$ cat src/rtl/board_pkg.sv
// board_pkg: shared definitions for the board_grid block.
//   stateType - fill-sweep controller states (IDLE, FILL)
//   clog2     - ceiling log2, usable in parameter expressions
package board_pkg;

   typedef enum logic {
      IDLE = 1'b0,
      FILL = 1'b1
   } stateType;

   function automatic int clog2(input int value);
      int result;
      result = 0;
      for (int i = 0; i < 31; i++)
         if ((1 << i) < value) result = i + 1;
      return result;
   endfunction

endpackage

$ cat src/rtl/board_occupancy.sv
// board_occupancy: running count of nonzero cells in board_grid.
// Ports:
//   clk, reset    - clock, async active-high reset (count -> 0)
//   restart       - first cell of a sweep; count restarts from that cell alone
//   wrStrobe      - a cell is being written this cycle
//   oldValue      - value the cell holds before the write
//   newValue      - value being written
//   occupied      - number of nonzero cells, registered
module board_occupancy
   import board_pkg::*;
#(
   parameter int N      = 64,
   parameter int CELL_W = 2,
   localparam int CW    = clog2(N + 1)
) (
   input  logic              clk,
   input  logic              reset,
   input  logic              restart,
   input  logic              wrStrobe,
   input  logic [CELL_W-1:0] oldValue,
   input  logic [CELL_W-1:0] newValue,
   output logic [CW-1:0]     occupied
);

   logic oldNz;
   logic newNz;

   assign oldNz = (oldValue != '0);
   assign newNz = (newValue != '0);

   always_ff @(posedge clk or posedge reset) begin
      if (reset) begin
         occupied <= '0;
      end else if (restart) begin
         occupied <= newNz ? CW'(1) : '0;
      end else if (wrStrobe) begin
         if (newNz && !oldNz)      occupied <= occupied + CW'(1);
         else if (!newNz && oldNz) occupied <= occupied - CW'(1);
      end
   end

endmodule

$ cat src/rtl/board_grid.sv
// board_grid: WIDTH x HEIGHT grid of CELL_W-bit cells with NUM_RD read ports,
// one write port and a bulk fill sweep (one cell per cycle).
// Optional macro BOARD_GRID_COUNT_EN adds the "occupied" count output.
// Ports:
//   clk, reset              - clock, async active-high reset (starts a 0-fill sweep)
//   rd_en/rd_x/rd_y         - per-port read request and packed coordinates
//   rd_data/rd_valid        - packed read data and strobe, one cycle after request
//   wr_en/wr_x/wr_y/wr_value- single write port
//   wr_drop                 - one-cycle pulse when a write is discarded
//   clr_req/clr_value       - request a fill of every cell with clr_value
//   busy                    - fill sweep in progress
//   occupied                - (BOARD_GRID_COUNT_EN) count of nonzero cells
module board_grid
   import board_pkg::*;
#(
   parameter int WIDTH  = 8,
   parameter int HEIGHT = 8,
   parameter int CELL_W = 2,
   parameter int NUM_RD = 2,
   localparam int XW    = (clog2(WIDTH) < 1) ? 1 : clog2(WIDTH),
   localparam int YW    = (clog2(HEIGHT) < 1) ? 1 : clog2(HEIGHT),
   localparam int N     = WIDTH * HEIGHT,
   localparam int AW    = (clog2(N) < 1) ? 1 : clog2(N)
) (
   input  logic                     clk,
   input  logic                     reset,
   input  logic [NUM_RD-1:0]        rd_en,
   input  logic [NUM_RD*XW-1:0]     rd_x,
   input  logic [NUM_RD*YW-1:0]     rd_y,
   output logic [NUM_RD*CELL_W-1:0] rd_data,
   output logic [NUM_RD-1:0]        rd_valid,
   input  logic                     wr_en,
   input  logic [XW-1:0]            wr_x,
   input  logic [YW-1:0]            wr_y,
   input  logic [CELL_W-1:0]        wr_value,
   output logic                     wr_drop,
   input  logic                     clr_req,
   input  logic [CELL_W-1:0]        clr_value,
   output logic                     busy
`ifdef BOARD_GRID_COUNT_EN
   ,output logic [clog2(N + 1)-1:0] occupied
`endif
);

   // Storage has no reset; the post-reset sweep clears it.
   logic [CELL_W-1:0] cells [N];

   stateType          state;
   logic [CELL_W-1:0] fillValue;
   logic [AW-1:0]     fillIndex;

   logic              wrInRange;
   logic [AW-1:0]     wrIndex;
   logic              wrAccept;

   logic [NUM_RD-1:0] rdInRange;
   logic [AW-1:0]     rdIndex [NUM_RD];

   assign wrInRange = (int'(wr_x) < WIDTH) && (int'(wr_y) < HEIGHT);
   assign wrIndex   = AW'(int'(wr_y) * WIDTH + int'(wr_x));
   assign wrAccept  = wr_en && (state == IDLE) && wrInRange;

   always_comb begin
      for (int k = 0; k < NUM_RD; k++) begin
         rdInRange[k] = (int'(rd_x[k*XW +: XW]) < WIDTH) && (int'(rd_y[k*YW +: YW]) < HEIGHT);
         rdIndex[k]   = AW'(int'(rd_y[k*YW +: YW]) * WIDTH + int'(rd_x[k*XW +: XW]));
      end
   end

   // The sweep owns the array while busy; user writes only land in IDLE.
   always_ff @(posedge clk) begin
      if (state == FILL)  cells[fillIndex] <= fillValue;
      else if (wrAccept)  cells[wrIndex]   <= wr_value;
   end

   // Reset lands in FILL so the array is zeroed by a normal sweep.
   always_ff @(posedge clk or posedge reset) begin
      if (reset) begin
         state     <= FILL;
         fillValue <= '0;
         fillIndex <= '0;
         busy      <= 1'b1;
      end else begin
         case (state)
            IDLE: begin
               if (clr_req) begin
                  state     <= FILL;
                  fillValue <= clr_value;
                  fillIndex <= '0;
                  busy      <= 1'b1;
               end
            end
            FILL: begin
               // clr_req is deliberately not looked at here: no restart, no queueing.
               fillIndex <= fillIndex + AW'(1);
               if (fillIndex == AW'(N - 1)) begin
                  state <= IDLE;
                  busy  <= 1'b0;
               end
            end
         endcase
      end
   end

   // Reads sample the array before this edge's write lands (read-first).
   always_ff @(posedge clk or posedge reset) begin
      if (reset) begin
         rd_valid <= '0;
         rd_data  <= '0;
         wr_drop  <= 1'b0;
      end else begin
         wr_drop <= wr_en && ((state == FILL) || !wrInRange);
         for (int k = 0; k < NUM_RD; k++) begin
            rd_valid[k] <= rd_en[k] && (state == IDLE);
            if (rd_en[k] && (state == IDLE))
               rd_data[k*CELL_W +: CELL_W] <= rdInRange[k] ? cells[rdIndex[k]] : '0;
         end
      end
   end

`ifdef BOARD_GRID_COUNT_EN
   // Sweep writes count only the new value; the old contents are being discarded.
   logic              occRestart;
   logic              occStrobe;
   logic [CELL_W-1:0] occOld;
   logic [CELL_W-1:0] occNew;

   assign occRestart = (state == FILL) && (fillIndex == '0);
   assign occStrobe  = (state == FILL) || wrAccept;
   assign occOld     = (state == FILL) ? '0 : cells[wrIndex];
   assign occNew     = (state == FILL) ? fillValue : wr_value;

   board_occupancy #(
      .N      (N),
      .CELL_W (CELL_W)
   ) occ (
      .clk      (clk),
      .reset    (reset),
      .restart  (occRestart),
      .wrStrobe (occStrobe),
      .oldValue (occOld),
      .newValue (occNew),
      .occupied (occupied)
   );
`endif

endmodule

$ cat config.mk
export PLATFORM = asap7
export DESIGN_NAME = board_grid
export DESIGN_NICKNAME = d
export VERILOG_FILES = /design/src/rtl/board_pkg.sv /design/src/rtl/board_occupancy.sv /design/src/rtl/board_grid.sv
export SDC_FILE = /design/constraint.sdc
export NUM_CORES = 1
export LEC_CHECK = 0
export CORE_ASPECT_RATIO = 1.4
export CORE_MARGIN = 1
export CORE_UTILIZATION = 35
export CORNER = WC
export CTS_CLUSTER_SIZE = 20
export DETAILED_ROUTE_END_ITERATION = 8
export DONT_BUFFER_PORTS = 1
export PLACE_DENSITY_LB_ADDON = 0.08
export SYNTH_ARGS = -nofsm -noshare
export SYNTH_HDL_FRONTEND = slang
export SYNTH_HIERARCHICAL = 1
export SYNTH_MINIMUM_KEEP_SIZE = 0
export SYNTH_SLANG_ARGS = --single-unit
$ cat constraint.sdc
# times in ps, capacitances in fF
create_clock -name clk -period 475 [get_ports clk]
set_input_delay 23.75 -clock clk [delete_from_list [all_inputs] [get_ports clk]]
set_output_delay 23.75 -clock clk [all_outputs]
set_load 2 [all_outputs]
=== Word level (Yosys, flattened, before mapping) ===
Memory sizes are Yosys's and may differ from the RTL's. A register that Yosys moved wholly into a read port is not among the register bits.
Cells that the tools add are included.

* Bits in registers: 13
* Latch bits: 0
* Bits in writable memories: 128
* Memory bits (read-only): 0
* Input port bits: 28
* Output and inout port bits: 8
* Word-level logic and storage cells: 38
* Memories kept: 1

{| class="wikitable"
|+ Memory list
! memory !! depth !! bits a word !! read ports !! clocked after Yosys merged registers in !! write ports !! line !! RTL
|-
| cells || 64 || 2 || 2 || 2 || 1 || board_grid.sv:46 || <nowiki>logic [CELL_W-1:0] cells [N];</nowiki>
|}

* $add $sub $neg: 4
* Multipliers: 0
* Divide/modulo/power cells: 0
* $lt $le $gt $ge: 0
* Equality and inequality tests: 3
* Shift-type cells: 0
* Mux-type cells: 16
* Bitwise gates (word level): 1
* Reduce and logical (&&, ||, !) cells: 7

{| class="wikitable"
|+ Operators with widths
! operator !! number
|-
| adder 6 x 3 -> 6 bit || 3
|-
| 2-to-1 mux 6 bit || 2
|-
| case mux 6 bit (2 select lines) || 1
|-
| 2-to-1 mux 1 bit || 10
|-
| adder 6 x 1 -> 6 bit (second input constant) || 1
|-
| == test 6 bit (second input constant) || 1
|-
| logical AND 1 bit || 4
|-
| case mux 1 bit (2 select lines) || 2
|-
| AND reduction 2 bit || 2
|-
| 2-to-1 mux 2 bit || 1
|-
| != test 2 x 1 -> 1 bit (second input constant) || 1
|-
| != test 2 bit (second input constant) || 1
|-
| OR reduction 2 bit || 1
|-
| NOT 1 bit || 1
|}

=== Longest topological paths before layout ===
Gate-level depths: netlist of the first run.

* Word-level depth: 7
* Mapped depth: 10
* Gate-level depth less buffers: 6

=== Least setup slack after synthesis of the first run ===
Ideal clock, no wire load.

* Kind: register to register
* From: register state
* To: memory cells[2][0]
* Library setup time: 30.0 ps
* Arrival: 419.2 ps
* Data required time: 445.0 ps
* Slack: 25.9 ps
* Cell stages (with the launch flop): 9
* Path buffers: 3
* Period minus slack after synthesis: 449.1 ps
* Path through: DFFASRHQNx1 > BUFx3 > NAND2x2 > BUFx4f > AO21x1 > AND3x1 > BUFx3 > NAND2x1 > AOI21x1

* Longest elaborated chain between the ends: 7
* Elaborated cells on any way between the ends: 11
* Classes of those cells: mux (8); bitwise (1); reduce/logical (2)

{| class="wikitable"
|+ RTL lines
! item !! line !! RTL
|-
| from (decl) || board_grid.sv:48 || <nowiki>stateType state;</nowiki>
|-
| from (signal assigned) || board_grid.sv:79 || <nowiki>state <= FILL;</nowiki>
|-
| from (signal assigned) || board_grid.sv:87 || <nowiki>state <= FILL;</nowiki>
|-
| from (signal assigned) || board_grid.sv:97 || <nowiki>state <= IDLE;</nowiki>
|-
| NOT 1 bit || n/a ||
|-
| logical AND 1 bit || board_grid.sv:61 || <nowiki>assign wrAccept = wr_en && (state == IDLE) && wrInRange;</nowiki>
|-
| 2-to-1 mux 1 bit || board_grid.sv:73 || <nowiki>else if (wrAccept) cells[wrIndex] <= wr_value;</nowiki>
|-
| 2-to-1 mux 1 bit || board_grid.sv:72 || <nowiki>if (state == FILL) cells[fillIndex] <= fillValue;</nowiki>
|-
| 2-to-1 mux 1 bit (implied by the code) || board_grid.sv:73 ||
|-
| OR reduction 2 bit (no line) || n/a ||
|-
| 2-to-1 mux 2 bit (no line) (tied with other cells) || n/a ||
|-
| to (decl) || board_grid.sv:46 ||
|}

Parallel ways exist; a longest one is shown, timed or not.

=== Worst setup path in the final report of the first run ===
* From: register state
* To: memory cells[21][1]

The elaborated chain is that of the path after synthesis.

==> results of run 1 <==
placed cells by master, fill, tap and decap left out, drive strengths merged, types with 14 or more instances in the layout:
cell type,n
AND3,103
BUF,93
TIEHI,17
DFFHQN,128
OA21,80
OR2,14
DFFASRHQN,17
NAND2,148
AND2,16
AOI21,134
AO221,14
NOR2,53
OA211,101
AO21,40
OR3,18
INV,103
power by group through the flow:
stage / logic, uW / registers [uW] / clock network [uW]
3_3_place_gp: 584 / 601 / 0
2_1_floorplan: 519 / 577 / 0
5_1_grt: 630 / 600 / 373
4_1_cts: 598 / 592 / 361
3_5_place_dp: 588 / 601 / 0
6_report: 600 / 590 / 358
stage by stage:
step / cell area, sq um / setup TNS (ps) / power, uW
CTS: 146 / 0 / 1550
floorplan: 136 / 0 / 1100
global placement: 136 / -1.89 / 1190
global route: 146 / 0 / 1600
finish: 146 / 0 / 1550
detailed placement: 136 / -70.1 / 1190
layout make-up:
| class | count | area share |
|---|---|---|
| multi-input combinational | 768 | 0.540 |
| sequential | 145 | 0.300 |
| clock buffer | 25 | 0.0440 |
| tap | 170 | 0.0339 |
| inverter | 96 | 0.0291 |
| clock inverter | 7 | 0.00399 |
| tie | 17 | 0.00509 |
| timing repair buffer | 68 | 0.0443 |
worst min-delay path by stage:
stage                 start  depth (start not counted)           end
detailed placement    wr_en                          1       wr_drop
global placement      wr_en                          1       wr_drop
finish                reset                          5  fillIndex[2]
floorplan             wr_en                          1       wr_drop
CTS                 rd_y[4]                          3    rd_data[2]
global route        rd_y[4]                          3    rd_data[2]
kinds of logic after synthesis:
group | after synthesis
other cells | 1
simple gates | 372
compound gates | 396
buf+inv | 195
flops | 145
worst min-delay path: stages:
cell and delay, ps:
BUFx2 23, BUFx2 26, BUFx2 26, INVx1 17, BUFx2 51
registers in the layout, indices dropped and copies added, names as in the netlist:
signal     cells
wr_drop        1
rd_valid       2
state          1
cells        128
busy           1
fillValue      2
rd_data        4
fillIndex      6
timing repair:
action,in CTS,in global routing
pin swaps,0,1
setup buffers,0,1
resized for setup,8,12
hold endpoints to repair,42,2
setup endpoints to repair,39,100
hold buffers,33,1
per-layer routing:
| layer | GRT usage | vias up |
|---|---|---|
| M1 | - | 3848 |
| M2 | 0.218 | 5804 |
| M3 | 0.212 | 341 |
| M4 | 0.0217 | 25 |
| M5 | 0.0202 | 0 |
| M6 | 0 | 0 |
| M7 | 0 | - |
==> summary.txt, run 1 <==
Drt
  – Post-route ant nets: 0
  – M4 wire len: 212 um
  – Top sig layer: M5
  – Wire per inst: about 3 um
  – Via count: roughly 10,000
  – Via/cell ratio: 7.73
  – Starting DRT DRC Count: 250
  – DR pass1 iterations: 4
  – Total Wirelength: between 3000 and 4000 um
  – DRC: 0
  – Wire length on M2: about 1500 um
  – M3 routed WL: slightly below 2000 um

Run
  – # Max-Cap Violations: 0

Finish
  – Fillers: between 1,500 and 2,000
  – Multi-input gate area: 78.8 sq um
  – Final nets: 1,141
  – Fin util: 0.384
  – Ant diodes: 0
  – Non-filler cells, final: 1,296
  – Share of layout cells above drive strength 1: 0.300
  – Area added between synthesis and finish: 8.11%
  – Register area: between 40 and 50 sq um

Synth
  – Largest family of logic cells by synthesized area: compound AO/OA/AOI/OAI gates
  – Adder-cell share of the synthesized area: 0
  – Synth top area cells: DFFHQNx1, AOI21x1, NAND2x1
  – Synth top cells by count: NAND2x1, AOI21x1, DFFHQNx1, AND3x1, OA211x2
  – Most common cell in the netlist: NAND2x1
  – Compound-Gate Fraction of Synth Area: 0.337
  – Top_reg_cell synth: DFFHQNx1
  – Cell area after synthesis: roughly 140 sq um
  – Gate Count Post-Synth: between 1,000 and 1,500
  – Syn avg cell area: ~0.12 sq um
  – Async SR Flop Fraction: 0.117
  – Synth warn: 32
  – Register area share after synthesis: 0.324
  – Share of the synthesized area in the top cell type: 0.276
  – Yosys reg bits: around 150
  – Xor/xnor share of the synthesized area: 0
  – Synth area leader: DFFHQNx1
  – Unique cell type count in the Yosys netlist: 32
  – Simple-gate share of the synthesized area: 0.244

Global routing
  – Total track usage: 0.0979
  – GRT overflow: 0
  – Vias in the first global route: about 9,000
  – Largest net degree at the start of global routing: just over 100
  – Global-route wire length before repair: approximately 5500 um

Setup path
  – CP Launch Point: state
  – Slowest stage delay, CP: between 100 and 150 ps
  – Worst EP required: 558 ps
  – Critical path type: flip-flop to flip-flop
  – Critical R2R Capture: cells[21][1]
  – Worst R2R Setup Slack: 19 ps
  – Crit-path max FO: 9
  – CP delay by family, top: simple AND/OR/NAND/NOR gates
  – Reg2reg path depth: 7
  – Slowest cell on the critical path: DFFASRHQNx1
  – Crit path to: cells[21][1]
  – Worst r2r src: state
  – Startpoint types: flip-flop
  – Worst path arrival time: roughly 540 ps
  – Crit-path cells: NAND2x2 > BUFx6f > AOI21x1 > BUFx6f > OR3x2 > OA21x2 > AOI21x1
  – Worst setup EP type: flip-flop
  – CP bufs+invs: 2
  – Critical path depth in cells: 7

Power
  – Sw frac: 0.367
  – Peak VDD IR: 3.25 mV
  – Pint: a little under 1000 uW
  – Comb pwr share: 0.388
  – Switching power: between 500 and 600 uW
  – Sequential share of power: 0.381
  – Clock share of power: 0.231
  – P_leak: between 1.5 and 2 uW
  – PwrDens: around 11,000 mW/mm^2

CTS
  – Worst-Skew Late Latency: between 100 and 150 ps
  – Clock Sinks: 145
  – # H-tree levels: 4
  – Clock Path Buffers: 2
  – Reg clk slew, reported paths: 19 ps
  – CTS tree: built
  – Root buf cell: BUFx8
  – Total CTS buffers: 17

Timing
  – Worst slew pin tran: around 210 ps
  – Worst Setup Slack, final: between 15 and 20 ps
  – RSZ-0062 raised after global routing: no
  – Worst slew margin: 0.355
  – Fmax: about 2200 MHz
  – Setup Skew: 18.7 ps
  – Post-layout min period: around 460 ps
  – Final hold vios: 0
  – Final worst path period share: 0.960
  – Hold slack: 4.90 ps
  – Count of final max-slew check failures: 0
  – Final setup violation count: 0

Status
  – Status: complete, no violations

Floorplan
  – Number of cell rows: between 80 and 90
  – Core Region: between 300 and 400 sq um
  – I/O pin cnt: 36
  – Starting Density: 0.355
  – Die height: approximately 25 um
  – Die Width: about 19 um
  – Die area: 470 sq um

Place
  – IO buf count: 0
  – Gp weighted congestion: approximately 0.56
  – DP Wirelength: 2600 um
  – Place WS: -5.53 ps
  – Placed Cells: roughly 1,200

Min path
  – Hold WC Path Type: input pin to async pin
Note: power is estimated with default switching activity, not from simulation.
==> run 2: changes to the inputs <==
--- a/config.mk
+++ b/config.mk
@@ -5,6 +5,8 @@
 export SDC_FILE = /design/constraint.sdc
 export NUM_CORES = 1
 export LEC_CHECK = 0
+export CELL_PAD_IN_SITES_DETAIL_PLACEMENT = 0
+export CELL_PAD_IN_SITES_GLOBAL_PLACEMENT = 1
 export CORE_ASPECT_RATIO = 1.4
 export CORE_MARGIN = 1
 export CORE_UTILIZATION = 35
@@ -13,8 +15,7 @@
 export DETAILED_ROUTE_END_ITERATION = 8
 export DONT_BUFFER_PORTS = 1
 export PLACE_DENSITY_LB_ADDON = 0.08
+export SETUP_SLACK_MARGIN = 20.0
 export SYNTH_ARGS = -nofsm -noshare
 export SYNTH_HDL_FRONTEND = slang
-export SYNTH_HIERARCHICAL = 1
-export SYNTH_MINIMUM_KEEP_SIZE = 0
 export SYNTH_SLANG_ARGS = --single-unit
==> summary.txt, run 2 <==
Status
  – Status: complete, no violations (unchanged)

Timing
  – Worst slew margin: 0.562 (was 0.355)
  – Hold slack: 5.73 ps (was 4.90 ps)
  – Worst Setup Slack, final: 16.1 ps (was 19.0 ps)
  – Final setup violation count: 0 (unchanged)
  – Setup Skew: 10.1 ps (was 18.7 ps)
  – Fmax: 2180 MHz (was 2190 MHz)
  – TNS Setup: 0 ps (unchanged)
  – Final worst path period share: 0.966 (was 0.960)
  – Post-layout min period: 459 ps (was 456 ps)
  – RSZ-0062 raised after global routing: yes (was no)
  – Worst slew pin tran: 140 ps (was 206 ps)
  – Count of final max-slew check failures: 0 (unchanged)
  – Final hold vios: 0 (unchanged)

Floorplan
  – Starting Density: 0.354 (was 0.355)
  – Core Region: 361 sq um (was 380 sq um)
  – Number of cell rows: 83 (was 85)
  – Die Width: 18.1 um (was 18.6 um)
  – I/O pin cnt: 36 (unchanged)
  – Die height: 24.6 um (was 25.2 um)
  – Die area: 447 sq um (was 470 sq um)

Synth
  – Async SR Flop Fraction: 0.117 (unchanged)
  – Synth area leader: DFFHQNx1 (unchanged)
  – Syn avg cell area: 0.123 sq um (was 0.122 sq um)
  – Top_reg_cell synth: DFFHQNx1 (unchanged)
  – Most common cell in the netlist: NAND2x1 (unchanged)
  – Register area share after synthesis: 0.343 (was 0.324)
  – Share of the synthesized area in the top cell type: 0.292 (was 0.276)
  – Unique cell type count in the Yosys netlist: 32 (unchanged)
  – Gate Count Post-Synth: 1,042 (was 1,109)
  – Synth top cells by count: NAND2x1, OA21x2, DFFHQNx1, OA211x2, OR2x2 (was NAND2x1, AOI21x1, DFFHQNx1, AND3x1, OA211x2)
  – Yosys reg bits: 145 (unchanged)
  – Synth top area cells: DFFHQNx1, NAND2x1, OA21x2 (was DFFHQNx1, AOI21x1, NAND2x1)
  – Cell area after synthesis: 128 sq um (was 135 sq um)
  – Synth warn: 1 (was 32)

CTS
  – Root buf cell: BUFx8 (unchanged)
  – # H-tree levels: 4 (unchanged)
  – Clock Path Buffers: 2 (unchanged)
  – Reg clk slew, reported paths: 20 ps (was 19 ps)
  – Clock Sinks: 145 (unchanged)
  – CTS tree: built (unchanged)
  – Total CTS buffers: 17 (unchanged)
  – Worst-Skew Late Latency: 116 ps (was 123 ps)

Setup path
  – Worst setup EP type: flip-flop (unchanged)
  – Slowest cell on the critical path: DFFASRHQNx1 (unchanged)
  – Worst R2R Setup Slack: 16 ps (was 19 ps)
  – Crit-path cells: NAND2x1 > BUFx6f > NAND2x2 > OA21x2 > OR3x2 > OR2x2 > NAND2x1 > OA21x2 (was NAND2x2 > BUFx6f > AOI21x1 > BUFx6f > OR3x2 > OA21x2 > AOI21x1)
  – Startpoint types: flip-flop (unchanged)
  – Worst r2r src: state (unchanged)
  – Worst EP required: 564 ps (was 558 ps)
  – Slowest stage delay, CP: 96 ps (was 108 ps)
  – Critical path type: flip-flop to flip-flop (unchanged)
  – Worst path arrival time: 548 ps (was 539 ps)
  – CP bufs+invs: 1 (was 2)
  – Crit-path max FO: 8 (was 9)
  – Critical R2R Capture: cells[1][0] (was cells[21][1])
  – CP delay by family, top: simple AND/OR/NAND/NOR gates (unchanged)
  – Reg2reg path depth: 8 (was 7)

Finish
  – Multi-input gate area: 75.4 sq um (was 78.8 sq um)
  – Register with the most flip-flops: cells (unchanged)
  – Commonest non-fill, non-tap cells in the layout: NAND2x1, OA21x2, DFFHQNx1 (was NAND2x1, AOI21x1, DFFHQNx1)
  – Non-filler cells, final: 1,281 (was 1,296)
  – Max reg flops: 128 (unchanged)
  – Ant diodes: 0 (unchanged)
  – Share of layout cells above drive strength 1: 0.458 (was 0.300)
  – Register area: 43.8 sq um (unchanged)
  – Largest registers: cells (128), fillIndex (6), rd_data (4) (unchanged)
  – Final nets: 1,130 (was 1,141)
  – Most common cell after layout, fill and taps aside: NAND2x1 (unchanged)
  – Area added between synthesis and finish: 11.9% (was 8.11%)
  – Fillers: 1,880 (was 1,970)

Min path
  – Hold WC Path Type: input pin to async pin (unchanged)

Power
  – Peak VDD IR: 3.42 mV (was 3.25 mV)
  – P_leak: 1.70 uW (was 1.64 uW)
  – PwrDens: 10,700 mW/mm^2 (was 10,600 mW/mm^2)

Drt
  – M3 routed WL: 1890 um (was 1990 um)
  – M4 wire len: 212 um (unchanged)
  – Wire length on M2: 1470 um (was 1550 um)
  – Via count: 9,537 (was 10,000)
  – Top sig layer: M5 (unchanged)
  – Starting DRT DRC Count: 164 (was 250)
  – Total Wirelength: 3620 um (was 3790 um)
  – DR pass1 iterations: 4 (unchanged)
  – Wire per inst: 2.82 um (was 2.93 um)
  – Via/cell ratio: 7.44 (was 7.73)
  – Post-route ant nets: 0 (unchanged)
  – DRC: 0 (unchanged)

Global routing
  – Vias in the first global route: 8,310 (was 8,978)
  – Global-route wire length before repair: 5140 um (was 5480 um)
  – Total track usage: 0.0974 (was 0.0979)
  – GRT overflow: 0 (unchanged)
  – Largest net degree at the start of global routing: 100 (was 102)

Place
  – Place WS: -16.7 ps (was -5.53 ps)
  – Gp weighted congestion: 0.560 (was 0.564)
  – Placed Cells: 1,211 (was 1,229)
  – DP Wirelength: 2460 um (was 2600 um)
  – IO buf count: 0 (unchanged)

Run
  – # Max-Cap Violations: 0 (unchanged)
==> run 2: cell families (layout without fill, tap and decap cells) <==
family | Yosys count | after routing | share of synthesized area
and+or+nand+nor | 428 | 428 | 0.297
buffers and inverters | 141 | 198 | 0.0763
xor gates and xnor gates | 3 | 3 | 0.00377
DFF | 145 | 145 | 0.343
AOI/OAI and AO/OA | 324 | 324 | 0.280
other | 1 | 17 | 0.000342
==> run 2: tightest hold or removal path, cell delays in order <==
cell and delay, ps:
BUFx2 23, BUFx2 26, BUFx2 27, INVx1 17
BUFx2 43
==> run 2: cell type report <==
class | count | share of cell area
Multi-Input combinational cell | 755 | 0.528
Sequential cell | 145 | 0.306
Timing Repair Buffer | 89 | 0.0525
Clock buffer | 25 | 0.0466
Tap cell | 166 | 0.0339
Inverter | 77 | 0.0245
Tie cell | 17 | 0.00520
Clock inverter | 7 | 0.00357
==> run 2: layer usage <==
metal,vias to the layer above,track usage
M1,3667,-
M3,355,0.209
M4,26,0.0263
M7,-,0
M5,0,0.0182
M2,5489,0.217
M6,0,0
==> run 2: worst max-delay path by stage <==
| stage | startpoint | slack, ps | to | depth (start not counted) |
|---|---|---|---|---|
| 2_1_floorplan | cells[27][0] | 24 | rd_data[2] | 8 |
| 3_3_place_gp | state | -14 | cells[1][1] | 8 |
| 4_1_cts | state | 13 | cells[1][0] | 8 |
| 3_5_place_dp | state | -17 | cells[1][0] | 8 |
| 5_1_grt | state | 5 | cells[14][1] | 9 |
| 6_report | state | 16 | cells[1][0] | 8 |
==> run 2: metrics by stage <==
step,area (sq um),total power (uW),utilization
6_report,143,1530,0.396
5_1_grt,143,1580,0.396
4_1_cts,142,1530,0.393
3_5_place_dp,132,1150,0.365
3_3_place_gp,132,1150,0.365
2_1_floorplan,128,1060,-
==> run 2: power breakdown <==
group | switching, uW | internal (uW)
Sequential | 94.9 | 476
Combinational | 273 | 316
Clock | 129 | 236
==> run 2: what timing repair did <==
action,4_1_cts,5_1_grt
hold buffers,32,0
setup buffers,4,1
setup endpoints to repair,114,130
cloned,0,1
endpoints found under the hold margin,34,0
resized for setup,9,26
pin swaps,14,23
